$ cat config.mk
export PLATFORM = asap7
export DESIGN_NAME = control_unit
export DESIGN_NICKNAME = d
export VERILOG_FILES = /design/src/rtl/control_unit.sv
export SDC_FILE = /design/constraint.sdc
export NUM_CORES = 1
export LEC_CHECK = 0
export ABC_AREA = 0
export ABC_CLOCK_PERIOD_IN_PS = 585
export BUFFER_PORTS_ARGS = -buffer_cell BUFx4_ASAP7_75t_R
export CAP_MARGIN = 20
export CORE_UTILIZATION = 45
export CORNER = BC
export CTS_CLUSTER_DIAMETER = 10
export DETAILED_ROUTE_END_ITERATION = 10
export PLACE_DENSITY = 0.79
export SYNTH_ARGS = -nofsm -noshare
export SYNTH_HDL_FRONTEND = slang
export SYNTH_SLANG_ARGS = --single-unit
$ cat constraint.sdc
# times in ps, capacitances in fF
create_clock -name clk -period 585 [get_ports clk]
set_input_delay 117 -clock clk [delete_from_list [all_inputs] [get_ports clk]]
set_output_delay 117 -clock clk [all_outputs]
set_load 1 [all_outputs]
$ cat src/rtl/control_unit.sv
// control_unit -- main decoder for the single-cycle RV32I core.
// Turns opcode/funct3/funct7 into register-file, memory, branch/jump and
// ALU control, flags unsupported encodings, and keeps a sticky record of
// any illegal instruction seen since reset.
// Build option: define CU_OUTPUT_REG_EN to register every decode output
// (control, ALUOp and illegal) for one cycle of latency.
module control_unit (
    input  logic       clk,
    input  logic       rst_n,
    input  logic [6:0] opcode,
    input  logic [2:0] funct3,
    input  logic [6:0] funct7,
    output logic       RegWrite,
    output logic       MemRead,
    output logic       MemWrite,
    output logic       MemtoReg,
    output logic       ALUSrc,
    output logic       Branch,
    output logic       Jal,
    output logic       Jalr,
    output logic [3:0] ALUOp,
    output logic       illegal,
    output logic       illegal_seen
);

    // Major opcodes understood by this core.
    localparam logic [6:0] OP_RTYPE  = 7'b0110011;
    localparam logic [6:0] OP_IALU   = 7'b0010011;
    localparam logic [6:0] OP_LUI    = 7'b0110111;
    localparam logic [6:0] OP_AUIPC  = 7'b0010111;
    localparam logic [6:0] OP_STORE  = 7'b0100011;
    localparam logic [6:0] OP_LOAD   = 7'b0000011;
    localparam logic [6:0] OP_BRANCH = 7'b1100011;
    localparam logic [6:0] OP_JAL    = 7'b1101111;
    localparam logic [6:0] OP_JALR   = 7'b1100111;

    // funct7 values that distinguish base and alternate ALU operations.
    localparam logic [6:0] F7_BASE = 7'b0000000;
    localparam logic [6:0] F7_ALT  = 7'b0100000;

    // ALU operation codes shared with the datapath.
    localparam logic [3:0] ALU_ADD    = 4'b0000;
    localparam logic [3:0] ALU_SUB    = 4'b0001;
    localparam logic [3:0] ALU_SLL    = 4'b0010;
    localparam logic [3:0] ALU_SLT    = 4'b0011;
    localparam logic [3:0] ALU_SLTU   = 4'b0100;
    localparam logic [3:0] ALU_XOR    = 4'b0101;
    localparam logic [3:0] ALU_SRL    = 4'b0110;
    localparam logic [3:0] ALU_SRA    = 4'b0111;
    localparam logic [3:0] ALU_OR     = 4'b1000;
    localparam logic [3:0] ALU_AND    = 4'b1001;
    localparam logic [3:0] ALU_PASS_B = 4'b1010;

    // Maps funct3 onto an ALU operation for R-type and I-ALU instructions.
    // useAlt picks SUB over ADD and SRA over SRL; the caller decides when
    // the alternate form is allowed (ADDI never sets it).
    function automatic logic [3:0] aluFromFunct3(input logic [2:0] f3, input logic useAlt);
        logic [3:0] op;
        op = ALU_ADD;
        case (f3)
            3'b000:  op = useAlt ? ALU_SUB : ALU_ADD;
            3'b001:  op = ALU_SLL;
            3'b010:  op = ALU_SLT;
            3'b011:  op = ALU_SLTU;
            3'b100:  op = ALU_XOR;
            3'b101:  op = useAlt ? ALU_SRA : ALU_SRL;
            3'b110:  op = ALU_OR;
            default: op = ALU_AND;
        endcase
        return op;
    endfunction

    // Maps a branch funct3 onto the comparison the ALU must perform.
    // Equality tests subtract, signed tests use SLT, unsigned tests SLTU.
    function automatic logic [3:0] aluFromBranch(input logic [2:0] f3);
        logic [3:0] op;
        op = ALU_SUB;
        case (f3)
            3'b000, 3'b001: op = ALU_SUB;
            3'b100, 3'b101: op = ALU_SLT;
            3'b110, 3'b111: op = ALU_SLTU;
            default:        op = ALU_SUB;
        endcase
        return op;
    endfunction

    // Raw decode before illegal masking.
    logic       w_decRegWrite;
    logic       w_decMemRead;
    logic       w_decMemWrite;
    logic       w_decMemtoReg;
    logic       w_decAluSrc;
    logic       w_decBranch;
    logic       w_decJal;
    logic       w_decJalr;
    logic [3:0] w_decAluOp;
    logic       w_decIllegal;

    // Decode after illegal masking; this is what leaves the block.
    logic       w_regWrite;
    logic       w_memRead;
    logic       w_memWrite;
    logic       w_memtoReg;
    logic       w_aluSrc;
    logic       w_branch;
    logic       w_jal;
    logic       w_jalr;
    logic [3:0] w_aluOp;
    logic       w_illegal;

    // Illegal flag as seen at the output pins, in either build.
    logic       w_illegalOut;

    // Sticky illegal-instruction record.
    logic       r_illegalSeen;

    // Per-opcode decode: set the class controls and work out whether the
    // funct3/funct7 combination is one this core actually supports.
    always_comb begin
        w_decRegWrite = 1'b0;
        w_decMemRead  = 1'b0;
        w_decMemWrite = 1'b0;
        w_decMemtoReg = 1'b0;
        w_decAluSrc   = 1'b0;
        w_decBranch   = 1'b0;
        w_decJal      = 1'b0;
        w_decJalr     = 1'b0;
        w_decAluOp    = ALU_ADD;
        w_decIllegal  = 1'b0;
        case (opcode)
            OP_RTYPE: begin
                w_decRegWrite = 1'b1;
                w_decAluOp    = aluFromFunct3(funct3, funct7 == F7_ALT);
                w_decIllegal  = !((funct7 == F7_BASE) ||
                                  ((funct7 == F7_ALT) &&
                                   ((funct3 == 3'b000) || (funct3 == 3'b101))));
            end
            OP_IALU: begin
                w_decRegWrite = 1'b1;
                w_decAluSrc   = 1'b1;
                w_decAluOp    = aluFromFunct3(funct3,
                                              (funct3 == 3'b101) && (funct7 == F7_ALT));
                if (funct3 == 3'b001) begin
                    w_decIllegal = (funct7 != F7_BASE);
                end else if (funct3 == 3'b101) begin
                    w_decIllegal = !((funct7 == F7_BASE) || (funct7 == F7_ALT));
                end else begin
                    w_decIllegal = 1'b0;
                end
            end
            OP_LUI: begin
                w_decRegWrite = 1'b1;
                w_decAluSrc   = 1'b1;
                w_decAluOp    = ALU_PASS_B;
            end
            OP_AUIPC: begin
                w_decRegWrite = 1'b1;
                w_decAluSrc   = 1'b1;
                w_decAluOp    = ALU_ADD;
            end
            OP_STORE: begin
                w_decMemWrite = 1'b1;
                w_decAluSrc   = 1'b1;
                w_decAluOp    = ALU_ADD;
                w_decIllegal  = (funct3 > 3'b010);
            end
            OP_LOAD: begin
                w_decMemRead  = 1'b1;
                w_decRegWrite = 1'b1;
                w_decMemtoReg = 1'b1;
                w_decAluSrc   = 1'b1;
                w_decAluOp    = ALU_ADD;
                w_decIllegal  = (funct3 == 3'b011) || (funct3 == 3'b110) ||
                                (funct3 == 3'b111);
            end
            OP_BRANCH: begin
                w_decBranch  = 1'b1;
                w_decAluOp   = aluFromBranch(funct3);
                w_decIllegal = (funct3 == 3'b010) || (funct3 == 3'b011);
            end
            OP_JAL: begin
                w_decRegWrite = 1'b1;
                w_decJal      = 1'b1;
                w_decAluOp    = ALU_ADD;
            end
            OP_JALR: begin
                w_decRegWrite = 1'b1;
                w_decJalr     = 1'b1;
                w_decAluSrc   = 1'b1;
                w_decAluOp    = ALU_ADD;
                w_decIllegal  = (funct3 != 3'b000);
            end
            default: begin
                w_decIllegal = 1'b1;
            end
        endcase
    end

    // An illegal encoding must not disturb machine state, so every control
    // line and the ALU code are forced to zero whenever illegal is raised.
    always_comb begin
        w_illegal  = w_decIllegal;
        w_regWrite = w_decRegWrite & ~w_decIllegal;
        w_memRead  = w_decMemRead  & ~w_decIllegal;
        w_memWrite = w_decMemWrite & ~w_decIllegal;
        w_memtoReg = w_decMemtoReg & ~w_decIllegal;
        w_aluSrc   = w_decAluSrc   & ~w_decIllegal;
        w_branch   = w_decBranch   & ~w_decIllegal;
        w_jal      = w_decJal      & ~w_decIllegal;
        w_jalr     = w_decJalr     & ~w_decIllegal;
        w_aluOp    = w_decIllegal ? 4'b0000 : w_decAluOp;
    end

`ifdef CU_OUTPUT_REG_EN
    logic       r_regWrite;
    logic       r_memRead;
    logic       r_memWrite;
    logic       r_memtoReg;
    logic       r_aluSrc;
    logic       r_branch;
    logic       r_jal;
    logic       r_jalr;
    logic [3:0] r_aluOp;
    logic       r_illegal;

    // Output pipeline register: one cycle of latency, cleared by reset.
    always_ff @(posedge clk or negedge rst_n) begin
        if (!rst_n) begin
            r_regWrite <= 1'b0;
            r_memRead  <= 1'b0;
            r_memWrite <= 1'b0;
            r_memtoReg <= 1'b0;
            r_aluSrc   <= 1'b0;
            r_branch   <= 1'b0;
            r_jal      <= 1'b0;
            r_jalr     <= 1'b0;
            r_aluOp    <= 4'b0000;
            r_illegal  <= 1'b0;
        end else begin
            r_regWrite <= w_regWrite;
            r_memRead  <= w_memRead;
            r_memWrite <= w_memWrite;
            r_memtoReg <= w_memtoReg;
            r_aluSrc   <= w_aluSrc;
            r_branch   <= w_branch;
            r_jal      <= w_jal;
            r_jalr     <= w_jalr;
            r_aluOp    <= w_aluOp;
            r_illegal  <= w_illegal;
        end
    end

    assign RegWrite     = r_regWrite;
    assign MemRead      = r_memRead;
    assign MemWrite     = r_memWrite;
    assign MemtoReg     = r_memtoReg;
    assign ALUSrc       = r_aluSrc;
    assign Branch       = r_branch;
    assign Jal          = r_jal;
    assign Jalr         = r_jalr;
    assign ALUOp        = r_aluOp;
    assign w_illegalOut = r_illegal;
`else
    assign RegWrite     = w_regWrite;
    assign MemRead      = w_memRead;
    assign MemWrite     = w_memWrite;
    assign MemtoReg     = w_memtoReg;
    assign ALUSrc       = w_aluSrc;
    assign Branch       = w_branch;
    assign Jal          = w_jal;
    assign Jalr         = w_jalr;
    assign ALUOp        = w_aluOp;
    assign w_illegalOut = w_illegal;
`endif

    assign illegal = w_illegalOut;

    // Sticky flag: once an illegal encoding reaches the output it stays
    // recorded until the next reset.
    always_ff @(posedge clk or negedge rst_n) begin
        if (!rst_n) begin
            r_illegalSeen <= 1'b0;
        end else if (w_illegalOut) begin
            r_illegalSeen <= 1'b1;
        end
    end

    assign illegal_seen = r_illegalSeen;

endmodule

==> After elaboration in Yosys (flattened, before gate mapping) <==
Index checks and enable logic that the tools add are counted.
{ "word_totals": {"reg_bits": 1, "output_inout_bits": 14, "wordCells": 65} }
{ "classes": {"magnitude_cmp": 1, "eq_ne": 17, "n_mux": 19, "n_bitwise": 8, "n_reduce_logical": 19} }
{ "ops": {"columns": ["cell", "n"], "rows": [
  ["case mux 4 bit (7 select lines)", 2],
  ["equality test 7 x 6 -> 1 bit, second input constant", 4],
  ["equality test 7 bit, second input constant", 3],
  ["case mux 4 bit (4 select lines)", 1],
  ["equality test 7 x 5 -> 1 bit, second input constant", 2],
  ["2-to-1 mux 1 bit", 13],
  ["equality test 3 bit, second input constant", 4],
  ["AND 1 bit", 7],
  ["equality test 7 x 2 -> 1 bit, second input constant", 1],
  ["logical NOT 7 bit", 1],
  ["case mux 1 bit (7 select lines)", 1],
  ["nonzero test 7 bit", 1],
  ["OR reduction 7 bit", 1],
  ["equality test 3 x 2 -> 1 bit, second input constant", 2],
  ["logical OR 1 bit", 6],
  ["case mux 3 bit (2 select lines)", 1],
  ["OR reduction 6 bit", 1],
  ["2-to-1 mux 4 bit", 1],
  ["OR reduction 2 bit", 2],
  ["equality test 3 x 1 -> 1 bit, second input constant", 1],
  ["> comparator 3 x 2 -> 1 bit, second input constant", 1],
  ["logical NOT 3 bit", 1],
  ["nonzero test 3 bit", 1],
  ["OR reduction 3 bit", 1],
  ["other kinds (3)", 5]
]} }

==> Depth between registers and ports, before layout <==
Gate-level depths: netlist of the first run.
{ "logic_depth": {"ltp_word": 8, "mapped_depth": 7} }

==> Least setup slack after synthesis of the first run <==
Ideal clock, no wire load.
{ "synth_timing": {"kind": "in2out", "startpoint": "input port opcode[1]", "endpoint": "output port ALUOp[0]", "arrival_time_ps": 271.8, "path_slack_ps": 196.2, "stages": 5, "path_buffers": 0, "path_cell_list": "AND2x4 -> AND5x2 -> AO32x1 -> AOI221x1 -> OA211x2"} }
{ "synth_via": {"elab_chain_len": 4, "word_cells_on_any_way": 13} }
{ "synth_rtl": {"columns": ["element", "line", "rtl"], "rows": [
  ["start, declared", "10", "input logic [6:0] opcode,"],
  ["equality test 7 bit (tied with other cells)", "130", "case (opcode)"],
  ["OR reduction 3 bit (no source line)", null, null],
  ["case mux 1 bit (7 select lines)", "130", null],
  ["2-to-1 mux 4 bit (*)", "211", "w_aluOp = w_decIllegal ? 4'b0000 : w_decAluOp;"],
  ["end, declared", "21", "output logic [3:0] ALUOp,"]
]} }
Every way passes the cells marked *; elsewhere a longest branch is shown, timed or not.

==> Worst setup path in the final report of the first run <==
{ "layout_timing": {"startpoint": "input port opcode[2]", "endpoint": "output port ALUOp[0]"} }
The elaborated chain is that of the path after synthesis.

==> impl_results.md, run 1 <==
- Area of the die: 39.0 um2
- Total vias in the final route: 827
- Top area cells in the synthesized netlist: AND3x1_ASAP7_75t_R, AND2x2_ASAP7_75t_R, AO21x1_ASAP7_75t_R
- Antenna fix cells: 0
- Total global routing track utilization: 0.0623
- Sum of negative setup slack: 0 ps
- Core Box Area: 17.1 um2
- CP Max Fanout: 10
- Final hold vios: 0
- Overall power: 0.0156 mW
- Internal power consumption: 0.00913 mW
- Vias in the first global route: 804
- Horiz. Die Dim: 6.25 um
- Clock network fraction of design power: 0
- Number of cell rows: 15
- Final worst path period need: 438 ps
- Comb power frac: 0.855
- Synthesized instance count: 77
- Starting density of the core: 0.476
- Achievable frequency: about 2300 MHz
- Most common library cell in the layout ignoring fill and taps: BUFx4_ASAP7_75t_R
- Die Y: roughly 6.2 um
- Detail-routed net length per standard cell: between 1 and 1.5 um
- Remaining routing DRC violations: 0
- Port Buffer Count: 32
- Proportion of layout cells with a drive suffix above 1: 0.505
- Total grt overflow: 0
- RSZ-0062 raised after global routing: no
- Part of the Yosys area used for sequential elements: 0.0467
- Area leader, netlist: AND3x1_ASAP7_75t_R
- Slowest-stage cell, CP: OA211x2_ASAP7_75t_R
- Critical path data arrival time: 321 ps
- Layout area overhead: 41.1%
- Net switching component of the power: between 0.006 and 0.007 mW
- Critical path endpoint category: output pin
- Delay of the slowest cell on the worst path: 50 ps
- R2R Path Start: illegal_seen
- Number of library cell types mapped by synthesis: 34
- Wire length of the first global-routing pass: 324 um
- Number of fillers in the final layout: 106
- Post-synthesis instance area: around 8 um2
- Ratio of final minimum period to clock period: 0.748
- NumNets Final: 124
- Post-route ant nets: 0
- Total wirelength of the detailed-routed design: 192 um
- Number of I/O pins: 33
- Largest net degree at the start of global routing: 12
- Max rail drop VDD: 0.000497 V
- Startpoint of the worst setup timing path: opcode[2]
- YS warnings: 1
- Maximum clock skew at final layout: 0 ps
- Max-cap violations: 0
- Worst rel slew slack: 0.736
- Proportion of power drawn by flip-flops and latches: 0.145
- Clock slew at the register clock pins of the worst setup and hold paths: 0.2 ps
- Post-synth net total: 96
- Transition time of the tightest slew-check pin: 84.5 ps
- Latest clock arrival within the worst-skew pair: roughly 0.07 ps
- Post-synth top area share: 0.118
- Critical path data required time: 468 ps
- Pre-Repair DR Iteration Count: 2
- Switching fraction of total power: 0.415
- Average instance area after synthesis: about 0.11 um2
- Worst hold path type: flop to flop
- Leading cell types in the layout, fill and taps excluded: BUFx4_ASAP7_75t_R, AND3x1_ASAP7_75t_R, INVx1_ASAP7_75t_R, AND2x2_ASAP7_75t_R, AO21x1_ASAP7_75t_R
- Number of setup buffers added after CTS: 0
- Power per Cell Area: 1360 nW/um2
- Total of cells resized after clock tree synthesis: 0
- Vias/cell: 6.22
- Number of hold buffers added after cts: 0
- Flip-flop count of the largest register, all copies and words added: 1
- Final HPWL DP: 162 um
- Number of DRC markers in iteration 0: 5
- Placed Cells incl. Taps: ~130
- Worst setup SP type: input pin
- Final setup viols: 0
- Most numerous cell on the critical path: BUFx4_ASAP7_75t_R
- Cell Count, Final, Fillers Out: between 100 and 150
- Routability congestion estimate from global placement: 0.489
- Ordered list of cells on the worst path: BUFx4 > NOR2x1 > AND4x2 > OA21x2 > AOI221x1 > OA211x2 > BUFx4
- Worst hold slack: 37.1 ps
- Type of the worst setup path: input pin to output pin
- Final core occ: 0.672
- Number of pins exceeding their max-slew limit in the final report: 0
- Start point of the worst min-delay path: illegal_seen
- Synthesis-stage register bit count: 1
- Run status: finished clean
- Leakage dissipation: 7.96 nW
[Yosys cell counts, drive strengths merged]
cell type and number:
AO221 1, OAI21 1, OR3 1, INV 11, AO22 1, OR4 2, OA211 2, OR5 3
AOI221 1, NOR2 2, NAND2 5, NAND3 1, NOR3 1, AND2 7, BUF 6, AND5 3
TIEHI 1, AND4 2, AO31 1, AO21 6, OA21 2, AO32 4, DFFASRHQN 1, AND3 11
OR2 1
[cell families after synthesis]
family | count (synthesis) | share of synthesized area
AOI/OAI and AO/OA | 19 | 0.278
and+or+nand+nor | 39 | 0.506
other | 1 | 0.00539
DFF | 1 | 0.0467
buffers and inverters | 17 | 0.163
[final timing paths]
path / to / slack (ps) / cells after the start
min: illegal_seen / 37 / 1
max reg2reg: illegal_seen / 513 / 1
max: ALUOp[0] / 147 / 7
min in group asynchronous: illegal_seen / 113 / 1
max in group asynchronous: illegal_seen / 462 / 1
min reg2reg: illegal_seen / 37 / 1
[power groups by stage]
stage | Combinational, mW | Clock, mW | Sequential [mW]
finish | 0.0134 | 0 | 0.00226
global route | 0.0139 | 0 | 0.00226
CTS | 0.0133 | 0 | 0.00226
detailed placement | 0.0133 | 0 | 0.00226
global placement | 0.0132 | 0 | 0.00226
floorplan | 0.00881 | 0 | 0.00226
[cell type report]
| class | count | area, um2 | area share |
|---|---|---|---|
| well taps | 30 | 0.875 | 0.0763 |
| flip-flops and latches | 1 | 0.379 | 0.0331 |
| multi-input cells | 58 | 6.37 | 0.556 |
| inverters | 11 | 0.525 | 0.0458 |
| repair buffers | 32 | 3.27 | 0.285 |
| tie cells | 1 | 0.0437 | 0.00382 |
[metrics by stage]
stage	setup slack [ps]	instance area (um2)
after global placement	151	11.5
after detailed placement	150	11.5
after global routing	141	11.5
after CTS	150	11.5
after floorplan	196	8.12
final	147	11.5
[per-layer routing]
layer / GRT usage / wire length [um] / up-vias / part of all wire
M7: 0 / 0 / - / 0
M6: 0 / 0 / 0 / 0
M5: 0.0178 / 10 / 0 / 0.052
M4: 0.0232 / 22 / 14 / 0.11
M3: 0.126 / 94 / 53 / 0.49
M2: 0.135 / 64 / 421 / 0.33
M1: - / - / 339 / -
[worst max-delay path: cells and delay by family]
kind                   cells  cell delay, ps
AOI/OAI and AO/OA          3             112
and+or+nand+nor            2              53
buffers and inverters      2              37
Power figures use the tool's default switching activity.
==> inputs of run 2 (changes only) <==
Settings changed: ABC_CLOCK_PERIOD_IN_PS 585 to 410.
Clock period 585 ps to 410 ps, I/O delays scaled along.
==> impl_results.md, run 2 (same netlist as run 1, synthesis figures left out) <==
- Sequential cell area: 0.379 um2 (unchanged)
- Ratio of final minimum period to clock period: 0.894
- Number of cell rows: 15 (unchanged)
- Placed Cells incl. Taps: 133 (unchanged)
- Area taken by multi-input logic gates: 6.37 um2 (unchanged)
- Core Box Area: 17.1 um2 (unchanged)
- Leakage dissipation: 7.96 nW (unchanged)
- Area of the die: 39.0 um2 (unchanged)
- Number of hold buffers added after cts: 0 (unchanged)
- Power per Cell Area: 1940 nW/um2 (+42%)
- Number of fillers in the final layout: 104 (-1.9%)
- Post-route ant nets: 0 (unchanged)
- Detail-routed net length per standard cell: 1.40 um (-3.1%)
- R2R Setup Slk: 338 ps (-175 ps)
- Latest clock arrival within the worst-skew pair: 0.09 ps (about the same)
- NumNets Final: 124 (unchanged)
- Port Buffer Count: 32 (unchanged)
- Vias in the first global route: 765 (-4.9%)
- Type of the worst setup path: input pin to output pin
- Maximum clock skew at final layout: 0 ps (unchanged)
- Total vias in the final route: 856 (+3.5%)
- Most numerous cell on the critical path: BUFx4_ASAP7_75t_R
- Final worst path period need: 367 ps
- Number of I/O pins: 33 (unchanged)
- Cell Count, Final, Fillers Out: 133 (unchanged)
- Most common library cell in the layout ignoring fill and taps: BUFx4_ASAP7_75t_R
- RSZ-0062 raised after global routing: no
- Flip-flop count of the largest register, all copies and words added: 1 (unchanged)
- Run status: finished clean
- Startpoint of the worst setup timing path: opcode[0]
- Slowest-stage cell, CP: OA211x2_ASAP7_75t_R
- Total of cells resized after clock tree synthesis: 0 (unchanged)
- Max-cap violations: 0 (unchanged)
- Total global routing track utilization: 0.0599 (-0.00241)
- Number of setup buffers added after CTS: 0 (unchanged)
- Clock slew at the register clock pins of the worst setup and hold paths: 0.3 ps (about the same)
- Proportion of layout cells with a drive suffix above 1: 0.505 (unchanged)
- Largest net degree at the start of global routing: 12 (unchanged)
- Worst hold path type: flop to flop
- Number of pins exceeding their max-slew limit in the final report: 0 (unchanged)
- Transition time of the tightest slew-check pin: 82.6 ps (-1.86 ps)
- Ordered list of cells on the worst path: BUFx4 > AND2x4 > AND5x2 > AO32x1 > AOI221x1 > OA211x2 > BUFx4
- R2R Path Start: illegal_seen
- Final setup viols: 0 (unchanged)
- CP Max Fanout: 10 (unchanged)
- Final HPWL DP: 158 um (-2.2%)
- Start point of the worst min-delay path: illegal_seen
- Leading cell types in the layout, fill and taps excluded: BUFx4_ASAP7_75t_R, AND3x1_ASAP7_75t_R, INVx1_ASAP7_75t_R, AND2x2_ASAP7_75t_R, AO21x1_ASAP7_75t_R
- Sum of negative setup slack: 0 ps (unchanged)
- Starting density of the core: 0.476 (unchanged)
- Worst setup SP type: input pin
- Number of DRC markers in iteration 0: 11 (+6)
- Final hold vios: 0 (unchanged)
- Worst rel slew slack: 0.742 (+0.00582)
- Die Y: 6.25 um (unchanged)
- Routability congestion estimate from global placement: 0.493 (+0.86%)
- Total grt overflow: 0 (unchanged)
- Critical path data arrival time: 285 ps (-36 ps)
- Pre-Repair DR Iteration Count: 2 (unchanged)
- Remaining routing DRC violations: 0 (unchanged)
- Horiz. Die Dim: 6.25 um (unchanged)
- Wire length of the first global-routing pass: 311 um (-4.0%)
- Layout area overhead: 41.1% (unchanged)
- Delay of the slowest cell on the worst path: 50 ps (about the same)
- Antenna fix cells: 0 (unchanged)
- Vias/cell: 6.44 (+3.5%)
- Total wirelength of the detailed-routed design: 186 um (-3.1%)
- Achievable frequency: 2730 MHz
- Critical path data required time: 328 ps (-140 ps)
- Max rail drop VDD: 0.000571 V (+15%)
- Critical path endpoint category: output pin
run 2: cell counts in the layout (fill, tap and decap cells not counted):
Identical to the previous run, type by type.
run 2: worst max-delay path, delay by kind of cell:
kind                   cells  cell delay, ps
AO/OA/AOI/OAI              3             114
AND/OR/NAND/NOR            2              51
buffers and inverters      2              34
run 2: layout make-up:
cell class / instances / area share
flip-flops and latches: 1 / 0.0331
multi-input cells: 58 / 0.556
repair buffers: 32 / 0.285
inverters: 11 / 0.0458
well taps: 30 / 0.0763
tie cells: 1 / 0.00382
run 2: report_power, final:
part           leakage (nW)  internal, mW  total, mW  switching [mW]
sequential            0.130       0.00322    0.00322               0
clock                     0             0          0               0
combinational          7.83       0.00981     0.0190         0.00920
run 2: worst paths after layout:
kind / end / cells past startpoint
max: ALUOp[0] / 7
min: illegal_seen / 1
max reg2reg: illegal_seen / 1
min reg2reg: illegal_seen / 1
max in group asynchronous: illegal_seen / 1
min in group asynchronous: illegal_seen / 1
run 2: metrics by stage:
step           power (mW)  instance area, um2  hold WS, ps  setup WS [ps]  utilization
2_1_floorplan      0.0158                8.12         35.7           91.2            -
3_3_place_gp       0.0221                11.5         37.1           45.9        0.672
3_5_place_dp       0.0222                11.5         37.8           44.9        0.672
4_1_cts            0.0222                11.5         37.7           44.3        0.672
5_1_grt            0.0229                11.5         39.5           39.4        0.672
6_report           0.0222                11.5         37.3           43.3        0.672
run 2: layer usage:
metal | share of wire | vias to the layer above | wire [um] | track usage
M6 | 0 | 0 | 0 | 0
M1 | - | 339 | - | -
M2 | 0.32 | 430 | 60 | 0.124
M7 | 0 | - | 0 | 0
M4 | 0.15 | 14 | 28 | 0.0278
M3 | 0.46 | 73 | 86 | 0.121
M5 | 0.059 | 0 | 11 | 0.0190
